===== src/rtl/lock_pkg.sv =====
`default_nettype none
// ============================================================================
// lock_pkg : shared types and constants for the keypad door lock sequencer.
// Revision : 1.0
// ============================================================================
package lock_pkg;

   typedef enum logic [1:0] {
      IDLE     = 2'd0,
      ENTRY    = 2'd1,
      UNLOCKED = 2'd2,
      LOCKOUT  = 2'd3
   } state_t;

   localparam int DIGIT_W   = 4;
   localparam int KEY_N     = 10;

   localparam int DEF_CODE0 = 5;
   localparam int DEF_CODE1 = 2;
   localparam int DEF_CODE2 = 4;
   localparam int DEF_CODE3 = 1;
   localparam int DEF_CODE4 = 9;

endpackage
`default_nettype wire


===== src/rtl/lock_key_event.sv =====
`default_nettype none
// ============================================================================
// lock_key_event : turns raw key levels into single press events with digit.
// Revision : 1.0
// ============================================================================
module lock_key_event
   import lock_pkg::*;
(
   input  logic               Clk,
   input  logic               Reset,
   input  logic [KEY_N-1:0]   Key,
   output logic               evt,
   output logic               evt_valid,
   output logic [DIGIT_W-1:0] evt_digit
);

   logic [KEY_N-1:0] key_q;
   logic             one_hot;

   always_ff @(posedge Clk or posedge Reset) begin
      if (Reset) key_q <= '0;
      else       key_q <= Key;
   end

   // Only a transition out of all-released counts; key changes without a release do not.
   assign evt       = (key_q == '0) && (Key != '0);
   assign one_hot   = ((Key & (Key - KEY_N'(1))) == '0);
   assign evt_valid = evt && one_hot;

   always_comb begin
      evt_digit = '0;
      for (int i = 0; i < KEY_N; i++) begin
         if (Key[i]) evt_digit = DIGIT_W'(i);
      end
   end

endmodule
`default_nettype wire


===== src/rtl/lock_sequencer.sv =====
`default_nettype none
// ============================================================================
// lock_sequencer : five-digit code checker with fail counting, lockout and timed unlock.
// Revision : 1.0
// ============================================================================
module lock_sequencer
   import lock_pkg::*;
#(
   parameter int CODE0          = DEF_CODE0,
   parameter int CODE1          = DEF_CODE1,
   parameter int CODE2          = DEF_CODE2,
   parameter int CODE3          = DEF_CODE3,
   parameter int CODE4          = DEF_CODE4,
   parameter int MAX_FAIL       = 3,
   parameter int LOCKOUT_CYCLES = 1000,
   parameter int UNLOCK_CYCLES  = 500
)
(
   input  logic             Clk,
   input  logic             Reset,
   input  logic [KEY_N-1:0] Key,
   input  logic             Dr,
   output logic             Unlock,
   output logic             Lockout,
   output logic [2:0]       Digit_idx,
   output logic [3:0]       Fail_cnt
);

   localparam int MAX_CYC = (LOCKOUT_CYCLES > UNLOCK_CYCLES) ? LOCKOUT_CYCLES : UNLOCK_CYCLES;
   localparam int TMR_W   = $clog2(MAX_CYC);
   localparam logic [TMR_W-1:0] UNL_LOAD = TMR_W'(UNLOCK_CYCLES - 1);
   localparam logic [TMR_W-1:0] LCK_LOAD = TMR_W'(LOCKOUT_CYCLES - 1);
   localparam logic [4:0]       FAIL_LIM = 5'(MAX_FAIL);

   state_t             state, state_n;
   logic [2:0]         idx_n;
   logic [3:0]         fail_n, fail_inc;
   logic [TMR_W-1:0]   timer, timer_n;
   logic               evt, evt_valid;
   logic [DIGIT_W-1:0] evt_digit;

   lock_key_event u_key_event (
      .Clk       (Clk),
      .Reset     (Reset),
      .Key       (Key),
      .evt       (evt),
      .evt_valid (evt_valid),
      .evt_digit (evt_digit)
   );

   function automatic logic [DIGIT_W-1:0] code_at(input logic [2:0] idx);
      case (idx)
         3'd0:    code_at = DIGIT_W'(CODE0);
         3'd1:    code_at = DIGIT_W'(CODE1);
         3'd2:    code_at = DIGIT_W'(CODE2);
         3'd3:    code_at = DIGIT_W'(CODE3);
         default: code_at = DIGIT_W'(CODE4);
      endcase
   endfunction

   assign fail_inc = (Fail_cnt == 4'd15) ? 4'd15 : Fail_cnt + 4'd1;

   always_comb begin
      state_n = state;
      idx_n   = Digit_idx;
      fail_n  = Fail_cnt;
      timer_n = timer;
      case (state)
         IDLE, ENTRY: begin
            // Door switch outranks any press arriving in the same cycle.
            if (Dr) begin
               state_n = IDLE;
               idx_n   = 3'd0;
            end else if (evt) begin
               if (evt_valid && (evt_digit == code_at(Digit_idx))) begin
                  if (Digit_idx == 3'd4) begin
                     state_n = UNLOCKED;
                     idx_n   = 3'd0;
                     fail_n  = 4'd0;
                     timer_n = UNL_LOAD;
                  end else begin
                     state_n = ENTRY;
                     idx_n   = Digit_idx + 3'd1;
                  end
               end else begin
                  idx_n  = 3'd0;
                  fail_n = fail_inc;
                  if (({1'b0, Fail_cnt} + 5'd1) == FAIL_LIM) begin
                     state_n = LOCKOUT;
                     timer_n = LCK_LOAD;
                  end else begin
                     state_n = IDLE;
                  end
               end
            end
         end
         UNLOCKED: begin
            if ((timer == '0) || Dr) begin
               state_n = IDLE;
               timer_n = '0;
            end else begin
               timer_n = timer - TMR_W'(1);
            end
         end
         LOCKOUT: begin
            if (timer == '0) begin
               state_n = IDLE;
               fail_n  = 4'd0;
            end else begin
               timer_n = timer - TMR_W'(1);
            end
         end
         default: state_n = IDLE;
      endcase
   end

   always_ff @(posedge Clk or posedge Reset) begin
      if (Reset) begin
         state     <= IDLE;
         Digit_idx <= 3'd0;
         Fail_cnt  <= 4'd0;
         timer     <= '0;
         Unlock    <= 1'b0;
         Lockout   <= 1'b0;
      end else begin
         state     <= state_n;
         Digit_idx <= idx_n;
         Fail_cnt  <= fail_n;
         timer     <= timer_n;
         Unlock    <= (state_n == UNLOCKED);
         Lockout   <= (state_n == LOCKOUT);
      end
   end

endmodule
`default_nettype wire


===== config.mk =====
export PLATFORM = ihp-sg13g2
export DESIGN_NAME = lock_sequencer
export DESIGN_NICKNAME = d
export VERILOG_FILES = /design/src/rtl/lock_pkg.sv /design/src/rtl/lock_key_event.sv /design/src/rtl/lock_sequencer.sv
export SDC_FILE = /design/constraint.sdc
export NUM_CORES = 1
export LEC_CHECK = 0
export BUFFER_PORTS_ARGS = -buffer_cell sg13g2_buf_2
export CAP_MARGIN = 20
export CELL_PAD_IN_SITES_DETAIL_PLACEMENT = 1
export CELL_PAD_IN_SITES_GLOBAL_PLACEMENT = 1
export CORE_MARGIN = 35
export CORE_UTILIZATION = 46
export DETAILED_ROUTE_END_ITERATION = 8
export HOLD_SLACK_MARGIN = 0.1
export PLACE_DENSITY_LB_ADDON = 0.1
export RECOVER_POWER = 100
export SKIP_LAST_GASP = 1
export SLEW_MARGIN = 20
export SYNTH_ARGS = -nofsm -noshare
export SYNTH_HDL_FRONTEND = slang
export SYNTH_SLANG_ARGS = --single-unit

===== constraint.sdc =====
create_clock -name Clk -period 1.66 [get_ports Clk]
set_clock_uncertainty 0.05 [all_clocks]
set_input_delay 0.166 -clock Clk [delete_from_list [all_inputs] [get_ports Clk]]
set_output_delay 0.166 -clock Clk [all_outputs]
set_load 0.02 [all_outputs]

* Word level (Yosys, flattened, before mapping)
Index checks and enable logic that the tools add are counted.
** Operators by class
- $add $sub $neg :: 5
- Eq/ne operators :: 18
- Muxes and demuxes :: 40
- Bitwise gates (word level) :: 1
- Reduce and logical (&&, ||, !) cells :: 16
** Operators with widths (count)
- $mux 10 :: 7
- $mux 4 :: 11
- $logic_not 10->1 :: 3
- $pmux 10 s3 :: 1
- $mux 3 :: 8
- $sub 10x1->10 const B :: 2
- $mux 2 :: 9
- $pmux 4 s4 :: 1
- $and 10x10->10 :: 1
- $reduce_and 5->1 :: 2
- $reduce_bool 10->1 :: 1
- $eq 2x2->1 const B :: 4
- $pmux 4 s2 :: 1
- $eq 3x2->1 const B :: 2
- $ne 2x2->1 const B :: 3
- $ne 3x3->1 const B :: 2
- $pmux 2 s3 :: 1
- $add 4x1->5 const B :: 1
- $eq 5x2->1 const B :: 1
- $add 4x1->4 const B :: 1
- $eq 4x4->1 :: 1
- $eq 4x4->1 const B :: 1
- $reduce_bool 2->1 :: 2
- $add 3x1->3 const B :: 1
- 11 further kinds :: 13
** Storage, ports and cells
- Register bits after elaboration :: 31
- Input bits :: 13
- Output and inout bits :: 9
- Logic and storage cells :: 87

* Longest topological paths before layout
Gate-level depths: netlist of the first run.
- Word-level depth :: 16
- Gate-level depth with buffers :: 10
- Mapped depth without buffers :: 7

* By module
Synthesis of the first run repeated with hierarchy kept, for this count alone.
** Unflattened totals
- Cell total of the unflattened synthesis :: 218
- Area, all modules :: 3321.7 µm²
** Modules (own cells, without submodules)
- lock_sequencer :: times used 1, cells each 169, area an instance 2463.5 µm², seq. area each 1028.8 µm²
- lock_key_event :: times used 1, cells each 49, area an instance 858.2 µm², seq. area each 489.9 µm²

* Worst setup path after synthesis of the first run
OpenSTA, ideal clock, no wires.
- Kind :: reg-to-reg
- Start :: reg Digit_idx[0]
- End :: reg timer[1]
- Library setup time :: 0.139 ns
- Arrival :: 1.340 ns
- Data required time :: 1.471 ns
- Slack :: 0.131 ns
- Cell stages (with the launch flop) :: 10
- Path buffers :: 2
- Period minus slack after synthesis :: 1.529 ns
- Path through :: dfrbpq_1 inv_1 nor3_1 a21oi_1 or4_1 buf_1 nor2_2 a221oi_1 buf_4 a221oi_1
** On the way
- Longest elaborated chain between the ends :: 11
- Elaborated cells between the ends (all ways) :: 18
- Those cells by class :: 7 x eq/ne; 8 x mux; 3 x reduce/logical
** RTL lines
- from (decl) :: RTL line lock_sequencer.sv:25 : output logic [2:0] Digit_idx,
- from (signal assigned) :: RTL line lock_sequencer.sv:127 : Digit_idx <= idx_n;
- $eq 3x2->1, or another cell as far along :: RTL line lock_sequencer.sv:52 : case (idx)
- $pmux 4 s4 :: RTL line lock_sequencer.sv:52
- $mux 4 :: RTL line lock_sequencer.sv:74 : end else if (evt) begin
- $mux 4 :: RTL line lock_sequencer.sv:71 : if (Dr) begin
- $mux 4 :: RTL line lock_sequencer.sv:68 : case (state)
- $eq 4x4->1 :: RTL line lock_sequencer.sv:75 : if (evt_valid && (evt_digit == code_at(Digit_idx))) begin
- $logic_and 1x1->1 :: RTL line lock_sequencer.sv:75
- $mux 10 :: RTL line lock_sequencer.sv:75
- $mux 10 :: RTL line lock_sequencer.sv:74
- $mux 10 :: RTL line lock_sequencer.sv:71
- $pmux 10 s3 :: RTL line lock_sequencer.sv:68
- to (signal assigned) :: RTL line lock_sequencer.sv:129 : timer <= timer_n;
- to (decl) :: RTL line lock_sequencer.sv:38 : logic [TMR_W-1:0] timer, timer_n;
Several ways; a longest one is shown, not always the timed one. The select of a mux whose other input is x is not followed.
A chain may end at the register's enable or synchronous reset.

* Worst setup path after layout of the first run
- Start :: reg u_key_event.key_q[0]
- End :: reg Fail_cnt[3]
** On the way
- Longest elaborated chain between the ends :: 8
- Elaborated cells between the ends (all ways) :: 11
- Those cells by class :: 2 x eq/ne; 4 x mux; 5 x reduce/logical
** RTL lines
- from (decl) :: RTL line lock_key_event.sv:17 : logic [KEY_N-1:0] key_q;
- from (signal assigned) :: RTL line lock_key_event.sv:22 : else key_q <= Key;
- $logic_not 10->1 (*) :: RTL line lock_key_event.sv:26 : assign evt = (key_q == '0) && (Key != '0);
- $logic_and 1x1->1 (*) :: RTL line lock_key_event.sv:26
- $logic_and 1x1->1 :: RTL line lock_key_event.sv:28 : assign evt_valid = evt && one_hot;
- $logic_and 1x1->1 :: RTL line lock_sequencer.sv:75
- $mux 4 :: RTL line lock_sequencer.sv:75
- $mux 4 :: RTL line lock_sequencer.sv:74
- $mux 4 :: RTL line lock_sequencer.sv:71
- $pmux 4 s2 :: RTL line lock_sequencer.sv:68
- to (signal assigned) :: RTL line lock_sequencer.sv:128 : Fail_cnt <= fail_n;
- to (decl) :: RTL line lock_sequencer.sv:26 : output logic [3:0] Fail_cnt
Every way passes the cells marked *; elsewhere a longest branch is shown, timed or not. The select of a mux whose other input is x is not followed.

==> reports/summary.txt, run 1 <==
CP required -> 1.71 ns
IO Pins -> 22
max_cap viols -> 0
power density over the cells -> 366 nW/µm²
post-synthesis sequential area ratio -> 43.9%
Placer Congestion -> 0.481
drt first pass iters -> 4
ratio of cells with drive above 1 in the final layout -> 12.1%
Post-Layout Inst Area -> 4390 µm²
Cells after Synth -> 236
Die Span Y -> 157 µm
Worst Hold Launch -> Key[4]
Die X -> 157 µm
Core ar. -> 7190 µm²
Synth-to-Final Area Change -> 26.8%
DPL Wire Length -> 6360 µm
minimum clock period -> 1.70 ns
share of the synthesized area in the top cell type -> 43.9%
post-placement cell area -> 3990 µm²
number of synthesis warnings -> 1
All-Layer GR Usage -> 4.73%
via count -> 2051
DIE AREA -> 24600 µm²
Critical Path Source Type -> flip-flop
largest cells by area after synthesis -> dfrbpq_1 (44%), o21ai_1 (8.1%), a21oi_1 (5.5%), nand2_1 (4.0%), nor2_1 (4.0%)
Post-Route WL -> 8530 µm
post-synthesis simple-gate area fraction -> 31.2%
post-synthesis compound-gate area fraction -> 19.3%
Avg WL per Cell -> 25.2 µm
hold_ws -> 0.141 ns
Reg-to-Reg End -> Fail_cnt[3]
H-tree Lvls -> 3
multiplexer share of the synthesized area -> 0.524%
Primary FF master, synth -> dfrbpq_1
maximum vdd drop -> 0.00439 V
Rel. slew slack -> 89.7%
largest net degree at the start of global routing -> 9
Via density -> 6.07
dpl cells -> 305
root buffer cell -> buf_4
Layout Nets -> 352
tap cells -> 0
Reg clk slew, reported paths -> 0.04 ns
total congestion overflow -> 0
Mean Syn Cell Area -> 14.7 µm²
# DRC -> 0
# port buffers -> 21
final antenna-violating net count -> 0
row cnt -> 22
synthesized flop and latch total -> 31
cell taking the most area after synthesis -> dfrbpq_1
largest family of logic cells by synthesized area -> simple AND/OR/NAND/NOR gates
P_leak -> 154 nW
worst-margin pin slew -> 0.258 ns
Starting Density -> 48.2%
critical path fanouts, max -> 7
final setup fails -> 6
worst-case reg-to-reg path depth -> 10
fin worst setup slack -> -0.0429 ns
CP arrival -> 1.75 ns
final cell count without fillers -> 338
first-pass GRT wire length -> 13000 µm
status -> complete, but fails checks
max-fanout violation count -> 0
worst hold path class -> in -> reg
vias in the first global route -> 2065
maximum clock rate -> 587 MHz
Iter 0 DRT Violations -> 88
Cell Area, Synth -> 3460 µm²
Final Slew Violations -> 0
XOR/XNOR share of the synthesized area -> 0%
Clock Latency Late Sink -> 0.22 ns
Final Hold Viols -> 0
Crit Path Class -> reg -> reg
cts bufs inserted -> 9
Antenna diodes -> 0
Hold Path Stages -> 2
Synth Net Count -> 249
failing checks -> negative setup slack
CTS Sinks -> 31
CTS max path bufs -> 2
RSZ-0062 raised after global routing -> true
part of the cycle the worst path needs -> 103%
crit end category -> flip-flop
Worst R2R Setup Slack -> -0.04 ns
Distinct cells, synth -> 33
worst flop-to-flop path startpoint -> u_key_event.key_q[0]
initial antenna violation count -> 0
CTS tree -> built
worst hold endpoint -> u_key_event.key_q[4]
-- per-layer routing --
layer / vias to the layer above / global-route usage (%) / wire length [µm]
Metal1: 1082 / - / -
Metal2: 942 / 11.8 / 4700
Metal3: 27 / 7.52 / 3710
Metal4: 0 / 0 / 126
Metal5: - / 0 / 0
-- cell usage after synthesis, types with 3 or more instances --
| cell type | number |
|---|---|
| nor2_1 | 19 |
| nand4_1 | 5 |
| or2_1 | 4 |
| a21o_1 | 5 |
| and2_1 | 5 |
| inv_1 | 16 |
| nand2_1 | 19 |
| o21ai_1 | 31 |
| dfrbpq_1 | 31 |
| a221oi_1 | 6 |
| nor4_1 | 6 |
| nand3_1 | 11 |
| a22oi_1 | 3 |
| buf_1 | 4 |
| or4_1 | 5 |
| nor3_1 | 14 |
| nand2b_1 | 9 |
| a21oi_1 | 21 |
-- worst max-delay path, stage by stage (launching register included) --
cell,delay [ns]
dfrbpq_1,0.18
nor4_2,0.13
nand3_1,0.18
or2_1,0.15
buf_1,0.07
or4_2,0.28
buf_1,0.11
nor3_2,0.10
a221oi_1,0.14
buf_2,0.13
a21oi_2,0.06
-- how the worst max path moves through the flow --
stage                   to  cells past startpoint  slack, ns                  from
2_1_floorplan     timer[1]                      9       0.13          Digit_idx[0]
3_3_place_gp   Fail_cnt[0]                     10      -0.09                Key[0]
3_5_place_dp   Fail_cnt[0]                     10      -0.13                Key[0]
4_1_cts           timer[7]                      9       0.02  u_key_event.key_q[0]
5_1_grt        Fail_cnt[3]                     10      -0.14  u_key_event.key_q[0]
6_report       Fail_cnt[3]                     10      -0.04  u_key_event.key_q[0]
-- cell usage in the layout, fill, tap and decap left out, types with 3 or more instances in the layout --
cell type and instances:
buf_1 76, dfrbpq_1 31, o21ai_1 31, nand2_1 19, nor2_1 19, inv_1 17, a21oi_1 16, nor3_1 13
buf_2 13, nand3_1 11, buf_4 10, nand2b_1 9, dlygate4sd3_1 8, a221oi_1 6, nor4_1 6, a21oi_2 6
a21o_1 5, and2_1 5, nand4_1 5, or4_1 4, or2_1 4, a22oi_1 3, nor3_2 3
-- sequential cells by signal, indices dropped and copies added (netlist names) --
signal and flops:
timer 10, u_key_event.key_q 10, Fail_cnt 4, Digit_idx 3, state 2, Lockout 1
Unlock 1
-- metrics by stage --
step	TNS, ns	setup WS (ns)	util (%)	power, mW
6_report	-0.163	-0.0429	61.1	1.61
5_1_grt	-1.49	-0.141	61.1	1.67
4_1_cts	0	0.0196	59.7	1.62
3_5_place_dp	-1.20	-0.129	55.6	1.23
3_3_place_gp	-0.602	-0.0883	55.6	1.23
2_1_floorplan	0	0.131	-	1.16
-- final cells by class --
cell class	count	area, µm²
fill	548	2790
sequential	31	1520
clock buffer	9	131
multi-input combinational	181	1800
clock inverter	1	5.44
timing repair buffer	99	838
inverter	17	94.3
-- power breakdown --
group          switching [mW]  internal [mW]
combinational          0.0943         0.0685
clock                   0.169          0.199
sequential             0.0271           1.05
total                   0.291           1.31
-- cells by family (layout without fill, tap and decap cells) --
group	count (synthesis)	count (layout)
compound gates	67	67
simple gates	113	113
buf+inv	24	126
flops	31	31
mux	1	1
-- timing repair --
| item | CTS | global route |
|---|---|---|
| gates cloned | 0 | 0 |
| pin swaps | 5 | 13 |
| endpoints found under the hold margin | 8 | 0 |
| resized for setup | 0 | 11 |
| setup endpoints to repair | 9 | 19 |
| setup buffers | 5 | 11 |
| hold buffers | 8 | 0 |
Note: power is estimated with default switching activity, not from simulation.
==> inputs of run 2 (changes only) <==
Settings changed: PLACE_DENSITY set to 0.87, PLACE_DENSITY_LB_ADDON 0.1 to not set.
==> run 2 against run 1 <==
Against the previous run: the run now ends clean; combinational power decreased by 4%; fmax up 3.9%; non-clock buffer count fell by 34; register-to-register slack improved by 0.12 ns; count of clock-buffer cells in the layout did not move; flip-flop and latch count unchanged; hold slack better by 0.0035 ns; sequential power barely moved; sequential share of layout area is 2.1 points higher; design area fell by 5.7%; routed wire length increased by 3.0%; die area unchanged; critical path type is now in -> reg.
==> reports/summary.txt, run 2 (synthesis results as in run 1) <==
Placer Congestion -> 0.485
All-Layer GR Usage -> 4.57%
final cell count without fillers -> 304
vias in the first global route -> 1996
cts bufs inserted -> 9
row cnt -> 22
Final Slew Violations -> 0
maximum clock rate -> 610 MHz
tap cells -> 0
CP arrival -> 1.68 ns
# DRC -> 0
Clock Latency Late Sink -> 0.22 ns
Core ar. -> 7190 µm²
CP Launch Point -> Key[2]
Regs by FF count -> timer x10, u_key_event.key_q x10, Fail_cnt x4
slowest stage delay, CP -> 0.25 ns
IO Pins -> 22
Critical Path Source Type -> primary input
dpl cells -> 276
DPL Wire Length -> 6030 µm
multi-input logic area -> 1800 µm²
drt first pass iters -> 4
Final Hold Viols -> 0
power density over the cells -> 389 nW/µm²
H-tree Lvls -> 3
crit-path cells -> buf_2, or4_1, buf_1, nor3_1, a221oi_1, nand2b_2, nor3_2, a221oi_1, buf_1, a21oi_1
Starting Density -> 48.2%
CTS tree -> built
worst hold path class -> in -> reg
CP required -> 1.70 ns
Die X -> 157 µm
Reg clk slew, reported paths -> 0.04 ns
Register Area -> 1520 µm²
first-pass GRT wire length -> 12700 µm
P_leak -> 175 nW
most common cell after layout, fill and taps aside -> buf_1
crit end category -> flip-flop
# port buffers -> 21
DIE AREA -> 24600 µm²
slowest stage cell, crit path -> or4_1
max-fanout violation count -> 0
Crit Path Class -> in -> reg
worst-margin pin slew -> 0.422 ns
total congestion overflow -> 0
max_cap viols -> 0
largest net degree at the start of global routing -> 9
Die Span Y -> 157 µm
part of the cycle the worst path needs -> 98.8%
most frequent cells in the layout -> buf_1 (36), dfrbpq_1 (31), o21ai_1 (31)
Layout Nets -> 318
final setup fails -> 0
Avg WL per Cell -> 28.9 µm
maximum vdd drop -> 0.00295 V
Iter 0 DRT Violations -> 130
Via density -> 6.85
RSZ-0062 raised after global routing -> true
Power, Total -> 1.61 mW
Worst Hold Launch -> Key[7]
Antenna diodes -> 0
CTS max path bufs -> 2
Post-Route WL -> 8790 µm
ratio of cells with drive above 1 in the final layout -> 14.1%
critical path fanouts, max -> 8
initial antenna violation count -> 0
root buffer cell -> buf_4
CTS Sinks -> 31
minimum clock period -> 1.64 ns
status -> complete, no violations
worst flop-to-flop path startpoint -> u_key_event.key_q[7]
Rel. slew slack -> 83.2%
fillcell total -> 511
Synth-to-Final Area Change -> 19.5%
final antenna-violating net count -> 0
via count -> 2082
Layout Utilization -> 57.6%
hold_ws -> 0.145 ns
==> run 2: cell types whose count changed in the layout (fill, tap and decap cells not counted), sizes merged <==
cell	previous run	this run
dlygate4sd2	0	1
buf	100	65
==> run 2: stage by stage <==
step	worst slack, ns	instance area, µm²	setup TNS [ns]
3_5_place_dp	-0.0222	3760	-0.0898
2_1_floorplan	0.131	3460	0
5_1_grt	-0.0576	4140	-0.268
4_1_cts	0.0378	4050	0
6_report	0.0207	4140	0
3_3_place_gp	0.0559	3760	0
==> run 2: power breakdown <==
group	switching, mW	internal (mW)
sequential	0.0267	1.05
clock	0.183	0.200
combinational	0.0926	0.0635
==> run 2: critical path: cells and delay by family <==
| family | cells | cell delay [ns] |
|---|---|---|
| AO/OA/AOI/OAI | 3 | 0.34 |
| buffers and inverters | 3 | 0.36 |
| AND/OR/NAND/NOR | 4 | 0.82 |
==> run 2: cell type report <==
type | instances | share of cell area, %
multi-input cells | 181 | 43.4
clock buffers | 9 | 3.16
clock inverters | 1 | 0.132
inverters | 17 | 2.28
repair buffers | 65 | 14.3
flip-flops and latches | 31 | 36.7
==> run 2: repair_timing <==
action | 4_1_cts | 5_1_grt
setup buffers | 0 | 9
endpoints found under the setup margin | 0 | 19
endpoints found under the hold margin | 9 | 0
hold buffers | 9 | 0
gates resized for setup | 0 | 7
==> run 2: final timing paths <==
path                                        end  slack (ns)  depth (start not counted)
max in group asynchronous           Fail_cnt[2]        0.85                          4
max                                 Fail_cnt[2]        0.02                         10
min in group asynchronous              timer[9]        0.28                          2
min reg2reg                            timer[2]        0.26                          2
min                        u_key_event.key_q[7]        0.14                          2
max reg2reg                            timer[3]        0.08                          8
==> run 2: routing by layer <==
layer   part of all wire [%]  track usage [%]  up-vias  wire length (µm)
Metal5                  0.23                0        -                20
Metal4                   6.3                0        8               557
Metal3                    40             6.51       69              3530
Metal2                    53             12.4      992              4680
Metal1                     -                -     1013                 -
==> inputs of run 3 (changes only) <==
Settings changed: CORE_ASPECT_RATIO set to 0.9.
==> run 3 against run 2 <==
Against the previous run: the flow now finishes with violations (negative setup slack); via count up 1.8%; routed wire length is 4.4% higher; sequential power about the same; design area grew 0.22%; fmax shrank 5.0%; critical path depth did not move; highest routed layer unchanged; count of clock-buffer cells in the layout unchanged; flip-flop and latch count unchanged.
==> reports/summary.txt, run 3 (synthesis results as in run 1) <==
status -> complete, but fails checks
failing checks -> negative setup slack
Crit Path Class -> in -> reg
post-placement cell area -> 3760 µm²
Final Slew Violations -> 0
tap cells -> 0
Antenna diodes -> 0
P_leak -> 175 nW
worst-margin pin slew -> 0.276 ns
Post-Route WL -> 9180 µm
vias in the first global route -> 1990
power density over the cells -> 391 nW/µm²
maximum clock rate -> 579 MHz
DPL Wire Length -> 6160 µm
CTS max path bufs -> 2
Core ar. -> 7240 µm²
Final Hold Viols -> 0
Synth-to-Final Area Change -> 19.8%
Register Area -> 1520 µm²
Worst Hold Launch -> Dr
Metal4 routed WL -> 644 µm
worst flop-to-flop path startpoint -> u_key_event.key_q[6]
Iter 0 DRT Violations -> 163
maximum vdd drop -> 0.00314 V
All-Layer GR Usage -> 4.57%
minimum clock period -> 1.73 ns
fillcell total -> 531
# port buffers -> 21
part of the cycle the worst path needs -> 104%
via count -> 2120
root buffer cell -> buf_4
TNS Setup -> -0.166 ns
final antenna-violating net count -> 0
IO Pins -> 22
Layout Utilization -> 57.3%
Critical Path Source Type -> primary input
cts bufs inserted -> 9
drt first pass iters -> 4
Die Span Y -> 152 µm
most common cell after layout, fill and taps aside -> buf_1
Starting Density -> 47.8%
Setup Slack @ Placement -> -0.0491 ns
hold_ws -> 0.215 ns
crit end category -> flip-flop
Reg clk slew, reported paths -> 0.03 ns
Metal3 routed WL -> 3730 µm
Via density -> 6.97
final setup fails -> 10
Rel. slew slack -> 89.0%
Post-Layout Inst Area -> 4150 µm²
critical path fanouts, max -> 7
initial antenna violation count -> 0
uppermost layer routed -> Metal5
CP required -> 1.71 ns
Regs by FF count -> timer x10, u_key_event.key_q x10, Fail_cnt x4
Metal2 Routed Length -> 4770 µm
CTS Sinks -> 31
row cnt -> 21
most frequent cells in the layout -> buf_1 (35), dfrbpq_1 (31), o21ai_1 (31), a21oi_1 (21), buf_2 (20)
total congestion overflow -> 0
first-pass GRT wire length -> 12900 µm
max_cap viols -> 0
ratio of cells with drive above 1 in the final layout -> 14.1%
H-tree Lvls -> 3
Clock Latency Late Sink -> 0.23 ns
Placer Congestion -> 0.466
Die X -> 161 µm
CP arrival -> 1.78 ns
DIE AREA -> 24600 µm²
RSZ-0062 raised after global routing -> true
multi-input logic area -> 1800 µm²
CP Launch Point -> Key[8]
# DRC -> 0
largest net degree at the start of global routing -> 9
CTS tree -> built
fin worst setup slack -> -0.0659 ns
max-fanout violation count -> 0
Avg WL per Cell -> 30.2 µm
Layout Nets -> 318
worst hold path class -> in -> reg
==> run 3: worst max-delay path, stage by stage <==
cell and delay [ns]:
dlygate4sd3_1 0.37, buf_2 0.12, or2_1 0.16, or4_1 0.20
nand3b_1 0.08, nand2b_2 0.12, buf_1 0.14, nor3_1 0.15
or3_1 0.11, and4_1 0.16
==> run 3: final timing paths <==
check                                  endpoint  slack (ns)  depth (start not counted)
max                                      Unlock       -0.07                         10
min                                      Unlock        0.22                          3
max reg2reg                            timer[2]       -0.03                          8
min reg2reg                            timer[3]        0.27                          2
max in group asynchronous              timer[9]        0.99                          3
min in group asynchronous  u_key_event.key_q[1]        0.27                          2
==> run 3: where the power goes <==
part / switching (mW) / total, mW / internal, mW
clock: 0.186 / 0.386 / 0.200
combinational: 0.0954 / 0.159 / 0.0640
sequential: 0.0280 / 1.07 / 1.05
total: 0.310 / 1.62 / 1.31
==> run 3: timing repair <==
item / CTS / global route
endpoints found under the hold margin: 10 / 0
hold buffers: 10 / 0
setup buffers: 0 / 8
resized for setup: 0 / 4
setup endpoints to repair: 0 / 17
==> run 3: stage by stage <==
step	power (mW)	std cells
6_report	1.62	304
4_1_cts	1.62	296
5_1_grt	1.68	304
3_3_place_gp	1.21	276
2_1_floorplan	1.16	236
3_5_place_dp	1.22	276
==> run 3: area by class of cell <==
cell class                      instances  area share, %
Multi-Input combinational cell        181           43.4
Sequential cell                        31           36.6
Timing Repair Buffer                   65           14.4
Clock buffer                            9           3.15
Inverter                               17           2.27
Clock inverter                          1          0.131
==> run 3: layer usage <==
| layer | global-route usage [%] | vias up |
|---|---|---|
| Metal1 | - | 1013 |
| Metal5 | 0 | - |
| Metal4 | 0 | 4 |
| Metal3 | 7.02 | 105 |
| Metal2 | 11.7 | 998 |
